## src/rtl/instr_mem_loader_pkg.sv

```systemverilog
// Shared definitions for the instruction memory loader: FSM encoding and sizing constants.
package instr_mem_loader_pkg;

  typedef enum logic [1:0] {
    IDLE    = 2'd0,
    COLLECT = 2'd1,
    WRITE   = 2'd2,
    CHECK   = 2'd3
  } state_t;

  localparam int unsigned DEPTH_DEF  = 32;
  localparam int unsigned WORD_BYTES = 4;

endpackage

```

## src/rtl/instr_mem_loader_byte_word_packer.sv

```systemverilog
// Packs accepted bytes little-endian into a 32-bit word and keeps a running XOR checksum.
module instr_mem_loader_byte_word_packer
  import instr_mem_loader_pkg::*;
(
  input  logic        clk_i,
  input  logic        rst_i,
  input  logic        clear_i,
  input  logic        accept_i,
  input  logic [7:0]  byte_i,
  output logic [31:0] word_o,
  output logic [7:0]  csum_o,
  output logic        full_o
);

  localparam int unsigned IDX_W = $clog2(WORD_BYTES);

  logic [IDX_W-1:0] idx_q, idx_d;
  logic [31:0]      word_q, word_d;
  logic [7:0]       csum_q, csum_d;

  // Shifting in from the top leaves the first byte in [7:0] after four accepts;
  // the index wraps to zero on the fourth byte, ready for the next word.
  always_comb begin
    idx_d  = idx_q;
    word_d = word_q;
    csum_d = csum_q;
    if (clear_i) begin
      idx_d  = '0;
      word_d = '0;
      csum_d = '0;
    end else if (accept_i) begin
      idx_d  = idx_q + 1'b1;
      word_d = {byte_i, word_q[31:8]};
      csum_d = csum_q ^ byte_i;
    end
  end

  always_ff @(posedge clk_i) begin
    if (rst_i) begin
      idx_q  <= '0;
      word_q <= '0;
      csum_q <= '0;
    end else begin
      idx_q  <= idx_d;
      word_q <= word_d;
      csum_q <= csum_d;
    end
  end

  assign word_o = word_q;
  assign csum_o = csum_q;
  assign full_o = accept_i && (idx_q == IDX_W'(WORD_BYTES - 1));

endmodule

```

## src/rtl/instr_mem_loader.sv

```systemverilog
// Loads a byte-streamed program image into instruction memory, stalling the core and verifying a closing XOR checksum.
module instr_mem_loader
  import instr_mem_loader_pkg::*;
#(
  parameter int unsigned DEPTH  = DEPTH_DEF,
  parameter int unsigned ADDR_W = 32,
  parameter int unsigned CNT_W  = 6
) (
  input  logic              Clock,
  input  logic              Reset,
  input  logic              Start,
  input  logic [CNT_W-1:0]  Load_Words,
  input  logic              Byte_Valid,
  input  logic [7:0]        Byte_Data,
  output logic              Byte_Ready,
  output logic              Mem_Write_En,
  output logic [ADDR_W-1:0] Mem_Write_Add,
  output logic [31:0]       Mem_Write_Data,
  output logic              Cpu_Hold,
  output logic              Done,
  output logic              Error
);

  state_t           state_q, state_d;
  logic [CNT_W-1:0] count_q, count_d;
  logic [CNT_W-1:0] word_idx_q, word_idx_d;
  logic             hold_q, hold_d;
  logic             done_q, done_d;
  logic             err_q, err_d;

  logic             pk_clear, pk_accept, pk_full;
  logic [31:0]      pk_word;
  logic [7:0]       pk_csum;
  logic             len_ok;

  instr_mem_loader_byte_word_packer u_packer (
    .clk_i    (Clock),
    .rst_i    (Reset),
    .clear_i  (pk_clear),
    .accept_i (pk_accept),
    .byte_i   (Byte_Data),
    .word_o   (pk_word),
    .csum_o   (pk_csum),
    .full_o   (pk_full)
  );

  assign len_ok = (Load_Words != '0) && (Load_Words <= CNT_W'(DEPTH));

  always_comb begin
    state_d    = state_q;
    count_d    = count_q;
    word_idx_d = word_idx_q;
    hold_d     = hold_q;
    done_d     = done_q;
    err_d      = err_q;
    pk_clear   = 1'b0;
    pk_accept  = 1'b0;
    unique case (state_q)
      IDLE: begin
        if (Start) begin
          done_d = 1'b0;
          if (len_ok) begin
            count_d    = Load_Words;
            word_idx_d = '0;
            err_d      = 1'b0;
            hold_d     = 1'b1;
            pk_clear   = 1'b1;
            state_d    = COLLECT;
          end else begin
            err_d = 1'b1;
          end
        end
      end
      COLLECT: begin
        if (Byte_Valid) begin
          pk_accept = 1'b1;
          if (pk_full) state_d = WRITE;
        end
      end
      WRITE: begin
        word_idx_d = word_idx_q + 1'b1;
        state_d    = (word_idx_q == count_q - 1'b1) ? CHECK : COLLECT;
      end
      CHECK: begin
        if (Byte_Valid) begin
          // A bad image keeps the core held so it never executes.
          if (Byte_Data == pk_csum) begin
            done_d = 1'b1;
            hold_d = 1'b0;
          end else begin
            err_d = 1'b1;
          end
          state_d = IDLE;
        end
      end
      default: state_d = IDLE;
    endcase
  end

  always_ff @(posedge Clock) begin
    if (Reset) begin
      state_q    <= IDLE;
      count_q    <= '0;
      word_idx_q <= '0;
      hold_q     <= 1'b0;
      done_q     <= 1'b0;
      err_q      <= 1'b0;
    end else begin
      state_q    <= state_d;
      count_q    <= count_d;
      word_idx_q <= word_idx_d;
      hold_q     <= hold_d;
      done_q     <= done_d;
      err_q      <= err_d;
    end
  end

  assign Byte_Ready     = (state_q == COLLECT) || (state_q == CHECK);
  assign Mem_Write_En   = (state_q == WRITE);
  assign Mem_Write_Add  = ADDR_W'(word_idx_q) << 2;
  assign Mem_Write_Data = pk_word;
  assign Cpu_Hold       = hold_q;
  assign Done           = done_q;
  assign Error          = err_q;

endmodule
```

## config.mk

```make
export PLATFORM = ihp-sg13g2
export DESIGN_NAME = instr_mem_loader
export DESIGN_NICKNAME = d
export VERILOG_FILES = /design/src/rtl/instr_mem_loader_pkg.sv /design/src/rtl/instr_mem_loader_byte_word_packer.sv /design/src/rtl/instr_mem_loader.sv
export SDC_FILE = /design/constraint.sdc
export NUM_CORES = 1
export LEC_CHECK = 0
export ABC_AREA = 1
export BUFFER_PORTS_ARGS = -buffer_cell sg13g2_buf_2
export CORE_UTILIZATION = 54
export CTS_CLUSTER_SIZE = 5
export DETAILED_ROUTE_END_ITERATION = 12
export GPL_ROUTABILITY_DRIVEN = 0
export PLACE_DENSITY = 0.93
export SETUP_SLACK_MARGIN = 0.4
export SYNTH_ARGS = -nofsm -noshare
export SYNTH_HDL_FRONTEND = slang
export SYNTH_HIERARCHICAL = 1
export SYNTH_SLANG_ARGS = --single-unit
```

## constraint.sdc

```tcl
create_clock -name Clock -period 1.4 [get_ports Clock]
set_input_delay 0 -clock Clock [delete_from_list [all_inputs] [get_ports Clock]]
set_output_delay 0 -clock Clock [all_outputs]
set_load 0.05 [all_outputs]
```

## ihp-sg13g2_excerpts/config.mk

```make
# Some lines of ihp-sg13g2/config.mk
# The design's config.mk overrides what is set with ?=.
export DONT_USE_CELLS += \
sg13g2_lgcp_1 \
sg13g2_sighold \
sg13g2_slgcp_1 \
sg13g2_dfrbp_2
export IO_PLACER_V ?= Metal2
export IO_PLACER_H ?= Metal3
export MIN_ROUTING_LAYER    ?= Metal2
export MAX_ROUTING_LAYER    ?= Metal5
```

## ihp-sg13g2_excerpts/tech.lef

```lef
# Some lines of ihp-sg13g2/lef/sg13g2_tech.lef
LAYER Metal1
  TYPE ROUTING ;
  DIRECTION HORIZONTAL ;
  PITCH 0.42 ;
  WIDTH 0.16 ;
END Metal1
LAYER Metal2
  TYPE ROUTING ;
  DIRECTION VERTICAL ;
  PITCH 0.48 ;
  WIDTH 0.20 ;
END Metal2
LAYER Metal3
  TYPE ROUTING ;
  DIRECTION HORIZONTAL ;
  PITCH 0.42 ;
  WIDTH 0.20 ;
END Metal3
LAYER Metal4
  TYPE ROUTING ;
  DIRECTION VERTICAL ;
  PITCH 0.48 ;
  WIDTH 0.20 ;
END Metal4
LAYER Metal5
  TYPE ROUTING ;
  DIRECTION HORIZONTAL ;
  PITCH 0.42 ;
  WIDTH 0.20 ;
END Metal5
# Some lines of ihp-sg13g2/lef/sg13g2_stdcell.lef
SITE CoreSite
  CLASS CORE ;
  SIZE 0.48 BY 3.78 ;
END CoreSite
```

## ihp-sg13g2_excerpts/setRC.tcl

```tcl
# Some lines of ihp-sg13g2/setRC.tcl
# kohm/um and pF/um, for estimates until the routed wires are extracted.
set_layer_rc -layer Metal2 -resistance 2.53519E-03 -capacitance 1.69121E-04
set_layer_rc -layer Metal3 -resistance 1.54329E-03 -capacitance 1.82832E-04
set_layer_rc -layer Metal4 -resistance 6.31424E-04 -capacitance 1.66454E-04
set_layer_rc -layer Metal5 -resistance 6.84051E-04 -capacitance 8.57431E-05
set_wire_rc -signal -resistance 2.07259E-03 -capacitance 1.73072E-04
set_wire_rc -clock -resistance 2.48603E-03 -capacitance 1.44812E-04
```

## ihp-sg13g2_excerpts/cells.lib

```liberty
/* Parts of the Liberty data used for synthesis and timing (excerpt, values as in the source).
   Cells: for some kinds of gate, the type with the most total area after synthesis of run 1. Some
   cells of the worst setup path after synthesis of run 1 are included. Delay tables are given for
   some arcs of that path, cut to the rows and columns near its slews and loads. Further tables are
   examples, with their first few index points only. Everything else is left out. */
/* ihp-sg13g2/lib/sg13g2_stdcell_typ_1p20V_25C.lib */
library (sg13g2_stdcell_typ_1p20V_25C) {
  delay_model : table_lookup;
  capacitive_load_unit (1,pf);
  leakage_power_unit : "1pW";
  time_unit : "1ns";
  voltage_unit : "1V";
  nom_temperature : 25;
  nom_voltage : 1.2;
  operating_conditions (sg13g2_stdcell_typ_1p20V_25C) {
    process : 1;
    temperature : 25;
    voltage : 1.2;
  }
  lu_table_template (TIMING_DELAY_7x7ds1) {
    variable_1 : input_net_transition;
    variable_2 : total_output_net_capacitance;
  }
  power_lut_template (passive_POWER_7x1ds1) {
    variable_1 : input_transition_time;
  }
  cell (sg13g2_a21oi_1) {
    area : 9.072;
    cell_leakage_power : 114.477;
    pin (Y) {
      direction : "output";
      function : "!((A1*A2)+B1)";
    }
    pin (A1) {
      direction : "input";
      capacitance : 0.00301392;
      rise_capacitance : 0.00298592;
      fall_capacitance : 0.00304192;
    }
    pin (A2) {
      direction : "input";
      capacitance : 0.00304949;
      rise_capacitance : 0.00309582;
      fall_capacitance : 0.00300316;
    }
    pin (B1) {
      direction : "input";
      capacitance : 0.00287829;
      rise_capacitance : 0.0029488;
      fall_capacitance : 0.00280779;
    }
  }
  cell (sg13g2_buf_8) {
    area : 23.5872;
    cell_leakage_power : 692.69;
    pin (X) {
      direction : "output";
      function : "A";
    }
    pin (A) {
      direction : "input";
      capacitance : 0.00856578;
      rise_capacitance : 0.00870885;
      fall_capacitance : 0.00842272;
    }
  }
  cell (sg13g2_dfrbpq_1) {
    area : 48.9888;
    cell_leakage_power : 510.516;
    pin (Q) {
      direction : "output";
      function : "IQ";
      timing () {
        related_pin : "CLK";
        timing_sense : non_unate;
        timing_type : rising_edge;
        cell_rise (TIMING_DELAY_7x7ds1) {
          index_1 ("0.0186, 0.0966");
          index_2 ("0.0234, 0.039, 0.0648");
          values ( \
            "0.221556, 0.264872, 0.336742", \
            "0.259702, 0.303134, 0.374646" \
          );
        }
      }
    }
    pin (CLK) {
      direction : "input";
      capacitance : 0.00276968;
      rise_capacitance : 0.00296935;
      fall_capacitance : 0.00253673;
      internal_power () {
        rise_power (passive_POWER_7x1ds1) {
          index_1 ("0.0186, 0.0966, 0.174");
          values ( \
            "0.0110468, 0.0106605, 0.0106869" \
          );
        }
      }
    }
    pin (D) {
      direction : "input";
      capacitance : 0.00141962;
      rise_capacitance : 0.00140953;
      fall_capacitance : 0.00142972;
    }
    pin (RESET_B) {
      direction : "input";
      capacitance : 0.00508666;
      rise_capacitance : 0.00509659;
      fall_capacitance : 0.00507838;
    }
    ff (IQ,IQN) {
      clear : "RESET_B'";
      clocked_on : "CLK";
      next_state : "D";
    }
  }
  cell (sg13g2_inv_2) {
    area : 7.2576;
    pin (Y) {
      direction : "output";
      function : "!(A)";
      timing () {
        related_pin : "A";
        timing_sense : negative_unate;
        timing_type : combinational;
        cell_fall (TIMING_DELAY_7x7ds1) {
          index_1 ("0.0966, 0.174, 0.3294");
          index_2 ("0.001, 0.0468, 0.078");
          values ( \
            "0.0342181, 0.117249, 0.15504", \
            "0.0429622, 0.15119, 0.195612", \
            "0.0539328, 0.201876, 0.259013" \
          );
        }
      }
    }
    pin (A) {
      direction : "input";
      capacitance : 0.00567488;
      rise_capacitance : 0.0057764;
      fall_capacitance : 0.00557335;
    }
  }
  cell (sg13g2_nand2_1) {
    area : 7.2576;
    cell_leakage_power : 81.2456;
    pin (Y) {
      direction : "output";
      function : "!(A*B)";
    }
    pin (A) {
      direction : "input";
      capacitance : 0.00288593;
      rise_capacitance : 0.00292764;
      fall_capacitance : 0.00284422;
    }
    pin (B) {
      direction : "input";
      capacitance : 0.00297812;
      rise_capacitance : 0.00309603;
      fall_capacitance : 0.0028602;
    }
  }
  cell (sg13g2_nand3_1) {
    area : 9.072;
    pin (Y) {
      direction : "output";
      function : "!(A*B*C)";
      timing () {
        related_pin : "A";
        timing_sense : negative_unate;
        timing_type : combinational;
        cell_fall (TIMING_DELAY_7x7ds1) {
          index_1 ("0.0186, 0.0966");
          index_2 ("0.001, 0.0234");
          values ( \
            "0.0439296, 0.180243", \
            "0.0694206, 0.217081" \
          );
        }
      }
    }
    pin (A) {
      direction : "input";
      capacitance : 0.00287977;
      rise_capacitance : 0.00291574;
      fall_capacitance : 0.0028438;
    }
    pin (B) {
      direction : "input";
      capacitance : 0.00300949;
      rise_capacitance : 0.00311491;
      fall_capacitance : 0.00290407;
    }
    pin (C) {
      direction : "input";
      capacitance : 0.00297917;
      rise_capacitance : 0.00310025;
      fall_capacitance : 0.00285809;
    }
  }
  cell (sg13g2_nor2_1) {
    area : 7.2576;
    pin (Y) {
      direction : "output";
      function : "!(A+B)";
      timing () {
        related_pin : "B";
        timing_sense : negative_unate;
        timing_type : combinational;
        cell_rise (TIMING_DELAY_7x7ds1) {
          index_1 ("0.0186, 0.0966");
          index_2 ("0.001, 0.0234");
          values ( \
            "0.0354437, 0.167884", \
            "0.0583183, 0.203188" \
          );
        }
      }
    }
    pin (A) {
      direction : "input";
      capacitance : 0.00304068;
      rise_capacitance : 0.00301218;
      fall_capacitance : 0.00306918;
    }
    pin (B) {
      direction : "input";
      capacitance : 0.00291906;
      rise_capacitance : 0.00299277;
      fall_capacitance : 0.00284534;
    }
  }
  cell (sg13g2_xnor2_1) {
    area : 14.5152;
    cell_leakage_power : 194.767;
    pin (Y) {
      direction : "output";
      function : "!(A^B)";
    }
    pin (A) {
      direction : "input";
      capacitance : 0.00562179;
      rise_capacitance : 0.00565498;
      fall_capacitance : 0.0055886;
    }
    pin (B) {
      direction : "input";
      capacitance : 0.00508831;
      rise_capacitance : 0.00510961;
      fall_capacitance : 0.00506701;
    }
  }
}
```

-- Yosys cells after proc, flatten, opt, wreduce, memory -nomap -nowiden
Cells that the tools add are included.
- flip-flop bits (word level): 59
- bits of input ports: 18
- output and inout bits: 69
- logic and storage cells: 70
- add/sub/neg operators: 3
- order comparisons: 1
- eq/ne operators: 13
- multiplexer cells: 29
- bitwise gates (word level): 1
- reductions and logical operators: 14
- operators by type and width (kind ; count):
    two-way mux 1 bit ; 16
    != test 2 bit (second input constant) ; 7
    two-way mux 2 bit ; 6
    two-way mux 6 bit ; 2
    one-hot mux 6 bit (2 select lines) ; 1
    AND reduction 5 bit ; 2
    equality test 8 bit ; 1
    one-hot mux 2 bit (4 select lines) ; 1
    AND reduction 4 bit ; 2
    bitwise XOR 8 bit ; 1
    adder 6 x 1 -> 6 bit (second input constant) ; 1
    equality test 2 bit (second input constant) ; 3
    equality test 6 bit ; 1
    less-or-equal comparator 6 bit (second input constant) ; 1
    one-hot mux 1 bit (2 select lines) ; 3
    AND reduction 3 bit ; 2
    nonzero test 6 bit ; 1
    subtractor 6 x 1 -> 6 bit (second input constant) ; 1
    nonzero test 2 bit ; 2
    adder 2 x 1 -> 2 bit (second input constant) ; 1
    equality test 2 x 1 -> 1 bit (second input constant) ; 1
    logical AND 1 bit ; 2
    logical NOT 2 bit ; 1
    OR reduction 2 bit ; 1
    logical OR 1 bit ; 1

-- Depth between registers and ports, before layout
Gate-level depths: netlist of run 1.
- word-level depth: 6
- depth in mapped cells: 12
- depth with buffers taken out: 10

-- Hierarchy
Netlist of run 1, hierarchy kept.
- by module, submodules not included (module ; times used ; cells an instance ; area an instance (um2) ; sequential area each (um2)):
    instr_mem_loader_byte_word_packer ; 1 ; 194 ; 3630.6 ; 2057.5
    instr_mem_loader ; 1 ; 185 ; 2235.3 ; 832.8

-- Worst setup path before layout of run 1
Ideal clock, no wire load.
- path kind: register -> register
- from: register state_q[0]
- to: register state_q[0]
- library setup time: 0.121 ns
- data arrival time: 1.352 ns
- data required time: 1.279 ns
- path slack: -0.073 ns
- cell stages (with the launch flop): 12
- buffers on the path: 2
- period minus slack after synthesis: 1.473 ns
- path through: dfrbpq_1 > inv_2 > nor3_1 > buf_16 > buf_16 > nand3_1 > inv_1 > inv_1 > a21oi_1 > nand2_1 > xnor2_1 > nor2_1
- cells in the longest elaborated chain, start to end: 5
- elaborated cells on any way between the ends: 13
- classes of those cells: eq/ne: 8; mux: 2; reduce/logical: 3
- RTL lines (item ; line ; source):
    from (decl) ; instr_mem_loader.sv:24 ; state_t state_q, state_d;
    from (signal assigned) ; instr_mem_loader.sv:109 ; state_q <= state_d;
    equality test 2 x 1 -> 1 bit ; instr_mem_loader.sv:58 ; unique case (state_q)
    two-way mux 1 bit ; instr_mem_loader.sv:58 ;
    via pk_accept ; instr_mem_loader.sv:31 ; logic pk_clear, pk_accept, pk_full;
    logical AND 1 bit ; instr_mem_loader_byte_word_packer.sv:52 ; assign full_o = accept_i && (idx_q == IDX_W'(WORD_BYTES - 1));
    via pk_full ; instr_mem_loader.sv:31 ;
    != test 2 bit (no line) ; n/a ;
    AND reduction 5 bit (no line) ; n/a ;
The timed path passes the listed nets, and every way through them passes these cells.
A chain may end at the register's enable or synchronous reset.

-- Worst setup path after layout of run 1
- from: register count_q[0]
- to: register state_q[1]
- cells in the longest elaborated chain, start to end: 4
- RTL lines (item ; line ; source):
    from (decl) ; instr_mem_loader.sv:25 ; logic [CNT_W-1:0] count_q, count_d;
    from (signal assigned) ; instr_mem_loader.sv:110 ; count_q <= count_d;
    subtractor 6 x 1 -> 6 bit ; instr_mem_loader.sv:82 ; state_d = (word_idx_q == count_q - 1'b1) ? CHECK : COLLECT;
    equality test 6 bit ; instr_mem_loader.sv:82 ;
    two-way mux 2 bit ; instr_mem_loader.sv:82 ;
    one-hot mux 2 bit (4 select lines) ; instr_mem_loader.sv:58 ;
No other way between the ends.

-- The excerpt's cells in the synthesized netlist of run 1
- cells by type (cell ; count ; area (um2)):
    dfrbpq_1 ; 59 ; 2890.3
    nand2_1 ; 98 ; 711.2
    a21oi_1 ; 46 ; 417.3
    buf_8 ; 10 ; 235.9
    nand3_1 ; 26 ; 235.9
    xnor2_1 ; 11 ; 159.7
    nor2_1 ; 11 ; 79.8
    inv_2 ; 1 ; 7.3
    types not in the excerpt (19) ; 117 ; 1128.6
    all cells ; 379 ; 5866.0

-- Worst setup path after synthesis of run 1, arc by arc
Ideal clock, no wire load.
- path kind: register -> register
- launch clock arrival: 0.0000 ns
- arcs (cell ; timing arc ; edge in and out ; input transition (ns) ; fanout ; load capacitance (pF) ; arc delay (ns)):
    dfrbpq_1 ; CLK -> Q ; rise -> rise ; 0.0000 ; 4 ; 0.0619 ; 0.3195
    inv_2 ; A -> Y ; rise -> fall ; 0.2573 ; 7 ; 0.0260 ; 0.1197
    nor3_1 ; B -> Y ; fall -> rise ; 0.0876 ; 1 ; 0.0173 ; 0.2409
    buf_16 ; A -> X ; rise -> rise ; 0.2522 ; 8 ; 0.0751 ; 0.1516
    buf_16 ; A -> X ; rise -> rise ; 0.0425 ; 10 ; 0.0458 ; 0.0764
    nand3_1 ; A -> Y ; rise -> fall ; 0.0264 ; 2 ; 0.0057 ; 0.0751
    inv_1 ; A -> Y ; fall -> rise ; 0.0732 ; 1 ; 0.0029 ; 0.0410
    inv_1 ; A -> Y ; rise -> fall ; 0.0315 ; 1 ; 0.0030 ; 0.0283
    a21oi_1 ; A1 -> Y ; fall -> rise ; 0.0187 ; 1 ; 0.0031 ; 0.0593
    nand2_1 ; B -> Y ; rise -> fall ; 0.0594 ; 3 ; 0.0108 ; 0.0913
    xnor2_1 ; B -> Y ; fall -> fall ; 0.0773 ; 1 ; 0.0028 ; 0.1037
    nor2_1 ; B -> Y ; fall -> rise ; 0.0437 ; 1 ; 0.0014 ; 0.0453
- data arrival time: 1.3521 ns
- data required time: 1.2792 ns
- path slack: -0.0729 ns

==> results of run 1 <==
[registers in the layout (all words and copies together), names as in the netlist]
register,count
u_packer/idx_q,2
state_q,2
Done,1
Cpu_Hold,1
count_q,6
Error,1
u_packer/csum_o,8
word_idx_q,6
u_packer/word_o,32
[worst max-delay path by stage]
stage	slack, ns	endpoint	start	depth (start not counted)
final	0.27	state_q[1]	count_q[0]	7
after global placement	0.31	u_packer/word_o[12]	state_q[1]	5
after CTS	0.37	state_q[1]	count_q[1]	6
after global routing	0.22	state_q[1]	count_q[0]	8
after floorplan	0.21	state_q[0]	state_q[0]	11
after detailed placement	0.24	u_packer/word_o[8]	state_q[1]	5
[power by group through the flow]
| stage | Clock, mW | Combinational [mW] | Sequential (mW) |
|---|---|---|---|
| after floorplan | 0 | 0.755 | 2.68 |
| after global placement | 0 | 0.908 | 2.58 |
| after detailed placement | 0 | 0.943 | 2.58 |
| after CTS | 1.49 | 1.05 | 2.57 |
| after global routing | 1.60 | 1.35 | 2.59 |
| final | 1.51 | 1.26 | 2.58 |
[per-layer routing]
metal,vias to the layer above,track usage [%],part of all wire (%)
Metal2,1458,25.6,52
Metal3,245,11.7,36
Metal1,1531,-,-
Metal4,6,1.16,11
Metal5,-,0,0.48
[final cells by class]
| type | instances | area (µm²) | share of cell area [%] |
|---|---|---|---|
| inverter | 24 | 161 | 2.08 |
| tie | 85 | 617 | 7.94 |
| clock inverter | 5 | 27.2 | 0.350 |
| sequential | 59 | 2900 | 37.3 |
| timing repair buffer | 120 | 1270 | 16.3 |
| multi-input combinational | 253 | 2330 | 30.0 |
| clock buffer | 27 | 464 | 5.98 |
[cell usage in the layout (no fill, tap or decap)]
| master | n |
|---|---|
| nand2_1 | 93 |
| nor2_1 | 6 |
| nand2_2 | 12 |
| nor3_2 | 1 |
| o21ai_1 | 12 |
| nand3_1 | 26 |
| buf_8 | 22 |
| nor2_2 | 8 |
| dlygate4sd3_1 | 16 |
| inv_8 | 1 |
| inv_2 | 4 |
| inv_4 | 2 |
| nand4_1 | 2 |
| tiehi | 59 |
| xnor2_1 | 11 |
| a21oi_1 | 42 |
| buf_2 | 73 |
| a21oi_2 | 9 |
| nand2b_1 | 10 |
| nor2b_1 | 6 |
| nor3_1 | 2 |
| xor2_1 | 1 |
| nor2b_2 | 6 |
| dfrbpq_1 | 52 |
| buf_1 | 32 |
| buf_4 | 4 |
| nand2b_2 | 6 |
| dfrbpq_2 | 7 |
| inv_1 | 22 |
| tielo | 26 |
[cell families after synthesis]
logic type / after synthesis / synth area share [%]
DFF: 59 / 49.3
and+or+nand+nor: 178 / 25.5
other: 3 / 0.371
buffers and inverters: 64 / 11.7
xor gates and xnor gates: 12 / 2.97
AOI/OAI and AO/OA: 63 / 10.2
[tightest hold or removal path, stage by stage]
cell and delay [ns]:
buf_2 0.07, inv_1 0.05, o21ai_1 0.10, a21oi_2 0.08, nor3_1 0.03
[through the flow]
stage,setup slack (ns),area (µm²)
finish,0.266,7770
global route,0.222,7770
CTS,0.369,7520
detailed placement,0.243,6640
global placement,0.309,6640
floorplan,0.215,6490
[repair_timing]
action | in CTS | in global routing
setup endpoints to repair | 49 | 53
pin swaps | 9 | 11
hold buffers | 16 | 0
hold endpoints to repair | 32 | 0
setup buffers | 11 | 13
resized for setup | 17 | 34
==> out/results.tsv, run 1 <==
metric	value	unit
ys_seq_elements	59	
p_clk_share	28.2	%
drtIter0Drc	411	
power.total	5.35	mW
htree_levels	4	
cts.path.max_buffers	2	
synth_top_cell_by_area	dfrbpq_1	
crit_path_end_kind	register	
diodes	0	
power_switching	1.44	mW
areaGrowthSynthToFinish	32.5	%
r2r_slack	0.27	ns
wl_metal2	7.34	mm
violations	fanout limit	
port_buffers	60	
drive_gt1_share	27.1	%
num_tap_cells	0	
clkTransAtPathRegs	0.04	ns
synth_most_common_cell	nand2_1	
fin_cells	573	
dr_wl_metal3	5.15	mm
drv_fanout	1	
grt_max_degree	17	
grt_usage	9.12	%
die_h	139	µm
powerDensity	689	mW/mm²
slowest_stage	dfrbpq_2	
dpl.hpwl	8.72	mm
p_int	3.91	mW
status	complete, but fails checks	
critical_path_class	register to register	
whs	0.0448	ns
synth_top_area_share	49.3	%
worst_ep_arrival_time	1.35	ns
slew_violations	0	
p_leak	241	nW
synth.area.top_cells	dfrbpq_1 (49%), nand2_1 (12%), a21oi_1 (7.1%)	
fp-row-count	27	
avgSynthCellArea	15.5	µm²
cts_root_buf	buf_4	
layout_min_cycle_time	1.13	ns
synth_cells	379	
whs_endpoint	Error	
synth_area	0.00587	mm²
fin_crit_sh	81.0	%
numCtsBuffers	17	
relSlewSlack	90.6	%
cp.required	1.62	ns
hold_viol_final	0	
routedWlPerCell	24.7	µm
worst_pin_slew	0.236	ns
dr.pass1.iters	4	
synth-main-ff-cell	dfrbpq_1	
cts_tree	done	
startpoint_type	register	
grt_overflow	0	
grt_pass1_wl	19.5	mm
skew	0.00939	ns
ant_nets	0	
grt_pass1_vias	2899	
grt_antenna_before_repair	0	
yosysSeqAreaShare	49.3	%
coreArea	0.0106	mm²
hold_class	primary input to register	
crit_chain	nor2_2, nand4_1, buf_1, nand2_1, xnor2_1, nand3_1, a21oi_2	
power.share.combinational	23.6	%
utilization	73.5	%
max_stage_delay	0.21	ns
wl	14.1	mm
cap_violations	0	
r2r_end	state_q[1]	
ir_drop	6.04	mV
seqPwrFrac	48.2	%
clkLatencyLatePin	0.34	ns
r2r_cells	7	
viasPerCell	5.65	
wl_metal4	1.57	mm
hold_depth	5	
clock_sinks	59	
start_util	55.4	%
drc	0	
grt_setup_unrepaired	yes	
final.setup.tns	0	ns
nNetsFinal	578	
yosysUniqueCellTypes	27	
vias	3240	
ys_warn_count	4	
worstPathMaxFanout	4	
place_inst	501	
hp-start	Byte_Valid	
n_fill_cell	413	
cp_top_family	simple AND/OR/NAND/NOR gates	
io-pin-count	87	
synthTopCellsByCount	nand2_1 (98), dfrbpq_1 (59), a21oi_1 (46), buf_1 (27), nand3_1 (26)	
p_sw_share	27.0	%
rr_startpoint	count_q[0]	
die_area	0.0194	mm²
fmax	0.882	GHz
crit_buf_inv	1	
finalSetupViolations	0	
fp.dieW	139	µm
Power figures use the tool's default switching activity.
==> run 2: changes to the inputs <==
--- a/config.mk
+++ b/config.mk
@@ -5,7 +5,7 @@
 export SDC_FILE = /design/constraint.sdc
 export NUM_CORES = 1
 export LEC_CHECK = 0
-export ABC_AREA = 1
+export ABC_AREA = 0
 export BUFFER_PORTS_ARGS = -buffer_cell sg13g2_buf_2
 export CORE_UTILIZATION = 54
 export CTS_CLUSTER_SIZE = 5
==> constraint.sdc (replaced) <==
create_clock -name Clock -period 1.13 [get_ports Clock]
set_input_delay 0 -clock Clock [delete_from_list [all_inputs] [get_ports Clock]]
set_output_delay 0 -clock Clock [all_outputs]
set_load 0.05 [all_outputs]
==> run 2 against run 1 <==
Against the previous run:
- global-route usage grew 0.89 points
- fmax shrank 6.2%
- sequential share of layout area shrank 4.3 points
- clock power grew 24%
- non-clock buffer count grew 25
- largest power group unchanged
- synthesized cell count shrank 11%
- via count grew 3.4%
- first-iteration DRC count grew 42%
- highest routed layer unchanged
- routed wire length grew 22%
- the flow finishes with violations (fanout limit, setup timing)
- setup slack lost 0.34 ns
==> out/results.tsv, run 2 <==
metric	value	unit	change
power.total	5.94	mW	+11%
layout_setup_ws	-0.0779	ns	-0.344 ns
stdcell_area	0.00881	mm²	+13%
grt_max_degree	17		unchanged
cts_tree	done		
mostFrequentLayoutCells	tiehi (59), buf_2 (48), dfrbpq_1 (46)		
num_tap_cells	0		unchanged
crit_end	state_q[1]		
synth-main-ff-cell	dfrbpq_1		
cap_violations	0		unchanged
io-pin-count	87		unchanged
status	complete, but fails checks		
utilization	82.9	%	+9.4 points
r2r_cells	6		-1
ys_warn_count	4		unchanged
worstPathMaxFanout	3		-1
numCtsBuffers	17		unchanged
largest_register_ffs	32		unchanged
n_fill_cell	307		-26%
port_buffers	60		unchanged
ys_seq_elements	59		unchanged
r2r_end	state_q[1]		
critical_path_class	register to register		
synth_top_cell_by_area	dfrbpq_1		
routedWlPerCell	31.0	µm	+26%
final.setup.tns	-0.112	ns	-0.112 ns
yosysSeqAreaShare	49.0	%	-0.32 points
cp-startpoint	count_q[0]		
layout_min_cycle_time	1.21	ns	+0.0744 ns
synth.area.top_cells	dfrbpq_1 (49%), a21oi_2 (7.4%), nand2b_1 (5.5%)		
skew	0.00765	ns	-0.00174 ns
fp-row-count	27		unchanged
synthTopCellsByCount	dfrbpq_1 (59), nand2_1 (38), nand2b_1 (36), a21oi_2 (30), buf_1 (27)		
grt_pass1_wl	21.6	mm	+11%
place_inst	476		-5.0%
fin_crit_sh	107	%	+26 points
coreArea	0.0106	mm²	+0.46%
fp.dieW	140	µm	+0.24%
grt_overflow	0		unchanged
dp_slack	-0.0127	ns	-0.256 ns
whs	0.0664	ns	+0.0216 ns
yosysUniqueCellTypes	37		+37%
die_area	0.0195	mm²	+0.49%
relSlewSlack	89.8	%	-0.78 points
rr_startpoint	count_q[0]		
cts.path.max_buffers	2		unchanged
synth_top_area_share	49.0	%	-0.32 points
slew_violations	0		unchanged
hold_viol_final	0		unchanged
ir_drop	21.5	mV	+260%
wl_metal4	2.22	mm	+42%
fmax	0.828	GHz	-6.2%
die_h	140	µm	+0.24%
dpl.hpwl	8.66	mm	-0.61%
powerDensity	675	mW/mm²	-2.0%
worst_ep_arrival_time	1.38	ns	+0.03 ns
synth_most_common_cell	dfrbpq_1		
drc	0		unchanged
grt_antenna_before_repair	0		unchanged
crit_path_end_kind	register		
clkTransAtPathRegs	0.04	ns	about the same
fin_cells	555		-3.1%
wl	17.2	mm	+22%
r2r_slack	-0.08	ns	-0.34 ns
nNetsFinal	561		-2.9%
layout_commonest_cell	tiehi		
avgSynthCellArea	17.5	µm²	+13%
hold_class	primary input to register		
viasPerCell	6.04		+6.7%
grt_usage	10.0	%	+0.89 points
clock_sinks	59		unchanged
grt_pass1_vias	3100		+6.9%
synth_cells	337		-11%
drv_fanout	1		unchanged
clkLatencyLatePin	0.33	ns	about the same
worst_pin_slew	0.256	ns	+0.0196 ns
ant_nets	0		unchanged
vias	3350		+3.4%
wl_metal2	8.65	mm	+18%
violations	fanout limit, setup timing		
drtIter0Drc	585		+42%
drive_gt1_share	39.5	%	+12 points
diodes	0		unchanged
p_leak	218	nW	-9.7%
dr_wl_metal3	6.26	mm	+21%
synth_area	0.00590	mm²	+0.65%
grt_setup_unrepaired	yes		
htree_levels	4		unchanged
finalSetupViolations	4		+4
dpl_cell_area	0.00690	mm²	+3.9%
cp.required	1.30	ns	-0.32 ns
startpoint_type	register		
cts_root_buf	buf_4		
areaGrowthSynthToFinish	49.2	%	
dr.pass1.iters	4		unchanged
start_util	55.5	%	+0.10 points
## run 2: changes by cell type in the layout (fill, tap and decap cells not counted), moves of 8 or more
cell	change
buf_16	+8
a21oi_2	+34
buf_4	+15
nand2b_1	+24
xor2_1	+17
buf_8	+22
inv_1	-8
buf_2	-25
nand2_1	-63
a21oi_1	-39
nand3_1	-16
## run 2: per-layer routing
metal	vias up	part of all wire (%)	global-route usage, %
Metal5	-	0.26	0
Metal2	1571	50	27.7
Metal3	297	36	13.3
Metal1	1475	-	-
Metal4	7	13	0.910
## run 2: cell families (layout without fill, tap and decap cells)
logic type | Yosys count | after routing | share of synthesized area, %
flops | 59 | 59 | 49.0
compound gates | 61 | 61 | 12.8
other cells | 3 | 85 | 0.369
xor+xnor | 23 | 23 | 5.65
mux | 3 | 3 | 0.922
simple gates | 134 | 134 | 20.4
buf+inv | 54 | 190 | 10.9
## run 2: worst min-delay path by stage
stage	startpoint	slack, ns	endpoint	cells past startpoint
floorplan	Reset	0.06	word_idx_q[1]	1
global placement	Reset	0.18	word_idx_q[0]	2
detailed placement	Load_Words[2]	0.19	count_q[2]	3
CTS	Reset	0.03	count_q[3]	3
global route	Reset	0.06	count_q[3]	3
finish	Reset	0.07	count_q[3]	3
## run 2: worst max-delay path, stage by stage (launching register included)
cell,delay [ns]
dfrbpq_2,0.20
nor4_2,0.17
buf_2,0.14
xnor2_1,0.10
a221oi_1,0.10
nand3b_1,0.16
a221oi_1,0.19
## run 2: final cells by class
| class | count | area, µm² | area share (%) |
|---|---|---|---|
| Clock buffer | 26 | 457 | 5.19 |
| Clock inverter | 5 | 27.2 | 0.309 |
| Inverter | 14 | 96.2 | 1.09 |
| Multi-Input combinational cell | 221 | 2520 | 28.6 |
| Sequential cell | 59 | 2910 | 33.1 |
| Tie cell | 85 | 617 | 7.00 |
| Timing Repair Buffer | 145 | 2180 | 24.7 |
## run 2: where the power goes
group | internal (mW) | total, mW | switching (mW)
combinational | 0.504 | 1.09 | 0.582
clock | 1.17 | 1.87 | 0.700
sequential | 2.93 | 2.99 | 0.0585
total | 4.60 | 5.94 | 1.34
## run 2: what timing repair did
| item | in CTS | in global routing |
|---|---|---|
| pin swaps | 23 | 16 |
| resized for setup | 73 | 64 |
| setup buffers | 28 | 4 |
| endpoints found under the setup margin | 66 | 87 |
| endpoints found under the hold margin | 30 | 0 |
| hold buffers | 16 | 0 |
==> run 3: changes to the inputs <==
--- a/config.mk
+++ b/config.mk
@@ -7,6 +7,7 @@
 export LEC_CHECK = 0
 export ABC_AREA = 0
 export BUFFER_PORTS_ARGS = -buffer_cell sg13g2_buf_2
+export CORE_MARGIN = 20
 export CORE_UTILIZATION = 54
 export CTS_CLUSTER_SIZE = 5
 export DETAILED_ROUTE_END_ITERATION = 12
==> run 3 against run 2 <==
Against the previous run:
- the flow still finishes with violations (fanout limit, setup timing)
- clock power about the same
- sequential cell count unchanged
- routed wire length grew 6.9%
- die area is 7.3% higher
- first-iteration DRC count decreased by 27%
- combinational power up 10%
- sequential share of layout area is 1.1 points lower
- critical path depth up 4
- count of clock-buffer cells in the layout increased by 1
- setup slack gained 0.0013 ns
- critical path type unchanged
- largest power group unchanged
==> out/results.tsv, run 3 (same netlist as run 2, synthesis figures left out) <==
metric	value	unit	change
status	complete, but fails checks		
violations	fanout limit, setup timing		
dp_slack	-0.0295	ns	-0.0168 ns
ant_nets	0		unchanged
critical_path_class	register to register		
clkTransAtPathRegs	0.03	ns	about the same
clock_sinks	59		unchanged
startpoint_type	register		
layout_min_cycle_time	1.21	ns	-0.00126 ns
nNetsFinal	568		+1.2%
relSlewSlack	90.3	%	+0.53 points
fp-row-count	26		-3.7%
viasPerCell	6.11		+1.3%
die_h	145	µm	+3.6%
grt_usage	9.68	%	-0.32 points
num_tap_cells	0		unchanged
finalSetupViolations	14		+10
final.setup.tns	-0.309	ns	-0.197 ns
diodes	0		unchanged
worst_ep_arrival_time	1.42	ns	+0.04 ns
cp.required	1.34	ns	+0.04 ns
grt_setup_unrepaired	yes		
drv_fanout	1		unchanged
p_leak	185	nW	-15%
wl	18.4	mm	+6.9%
io-pin-count	87		unchanged
fmax	0.829	GHz	+0.10%
cap_violations	0		unchanged
r2r_end	state_q[0]		
crit_path_end_kind	register		
r2r_cells	10		+4
drc	0		unchanged
die_area	0.0209	mm²	+7.3%
grt_overflow	0		unchanged
largest_register_ffs	32		unchanged
multi_input_area	0.00249	mm²	-1.3%
worst_pin_slew	0.243	ns	-0.0132 ns
fp.dieW	145	µm	+3.6%
routedWlPerCell	32.6	µm	+5.4%
grt_pass1_vias	3095		-0.16%
areaGrowthSynthToFinish	55.7	%	
r2r_slack	-0.08	ns	about the same
htree_levels	4		unchanged
fin_crit_sh	107	%	-0.11 points
power.total	6.09	mW	+2.5%
wl_metal2	9.22	mm	+6.6%
crit_end	state_q[0]		
clkLatencyLatePin	0.34	ns	about the same
place_inst	474		-0.42%
layout_commonest_cell	tiehi		
cp-startpoint	state_q[0]		
n_fill_cell	232		-24%
drive_gt1_share	39.8	%	+0.33 points
ir_drop	10.2	mV	-52%
powerDensity	663	mW/mm²	-1.7%
hold_viol_final	0		unchanged
coreArea	0.0102	mm²	-3.7%
port_buffers	60		unchanged
wl_metal4	1.74	mm	-21%
rr_startpoint	state_q[0]		
start_util	57.7	%	+2.1 points
grt_antenna_before_repair	0		unchanged
utilization	89.8	%	+6.9 points
drtIter0Drc	429		-27%
cts.path.max_buffers	2		unchanged
seqCellArea	0.00294	mm²	+0.75%
hold_class	primary input to register		
grt_max_degree	17		unchanged
cts_tree	done		
numCtsBuffers	17		unchanged
dpl.hpwl	8.74	mm	+0.85%
vias	3441		+2.7%
dr_wl_metal3	7.37	mm	+18%
cts_root_buf	buf_4		
skew	0.0108	ns	+0.00314 ns
grt_pass1_wl	22.3	mm	+3.3%
dr.pass1.iters	5		+1
worstPathMaxFanout	5		+2
layout_setup_ws	-0.0766	ns	+0.00126 ns
mostFrequentLayoutCells	tiehi (59), buf_8 (58), buf_1 (44)		
fin_cells	563		+1.4%
slew_violations	0		unchanged
==> run 3: worst min-delay path by stage <==
stage	endpoint	cells after the start	startpoint	slack, ns
floorplan	word_idx_q[1]	1	Reset	0.06
global placement	word_idx_q[5]	2	Reset	0.17
detailed placement	word_idx_q[5]	2	Reset	0.18
CTS	Cpu_Hold	4	Byte_Valid	0.02
global route	Cpu_Hold	4	Byte_Valid	0.06
finish	Cpu_Hold	4	Byte_Valid	0.08
==> run 3: cell type report <==
type	instances	share of cell area, %
flip-flops and latches	59	31.9
inverters	14	1.16
repair buffers	152	27.8
tie cells	85	6.71
multi-input cells	221	27.1
clock inverters	5	0.296
clock buffers	27	5.05
==> run 3: where the power goes <==
part	switching [mW]	internal [mW]
Clock	0.720	1.18
Combinational	0.603	0.594
Sequential	0.0610	2.94
==> run 3: critical path: stages (launching register included) <==
cell	delay, ns
dfrbpq_2	0.23
buf_8	0.10
inv_8	0.03
nor3_2	0.14
buf_8	0.12
and3_2	0.16
inv_4	0.04
nand2_2	0.03
nand3_1	0.12
nand2_1	0.08
a21oi_1	0.04
==> run 3: metrics by stage <==
| stage | area [µm²] | hold slack, ns |
|---|---|---|
| floorplan | 6590 | 0.0587 |
| global placement | 6930 | 0.169 |
| CTS | 8320 | 0.0157 |
| global route | 9190 | 0.0640 |
| detailed placement | 6930 | 0.179 |
| finish | 9190 | 0.0796 |
==> run 3: what timing repair did <==
item | CTS | global route
hold buffers | 17 | 0
gates resized for setup | 59 | 97
endpoints found under the setup margin | 67 | 90
pin swaps | 23 | 25
setup buffers | 18 | 22
cloned | 0 | 0
endpoints found under the hold margin | 31 | 0
==> run 3: metal layers <==
metal	GRT usage, %	part of all wire [%]	vias to the layer above
Metal1	-	-	1493
Metal2	25.3	50	1676
Metal3	13.9	40	265
Metal4	1.14	9.5	7
Metal5	0	0.17	-
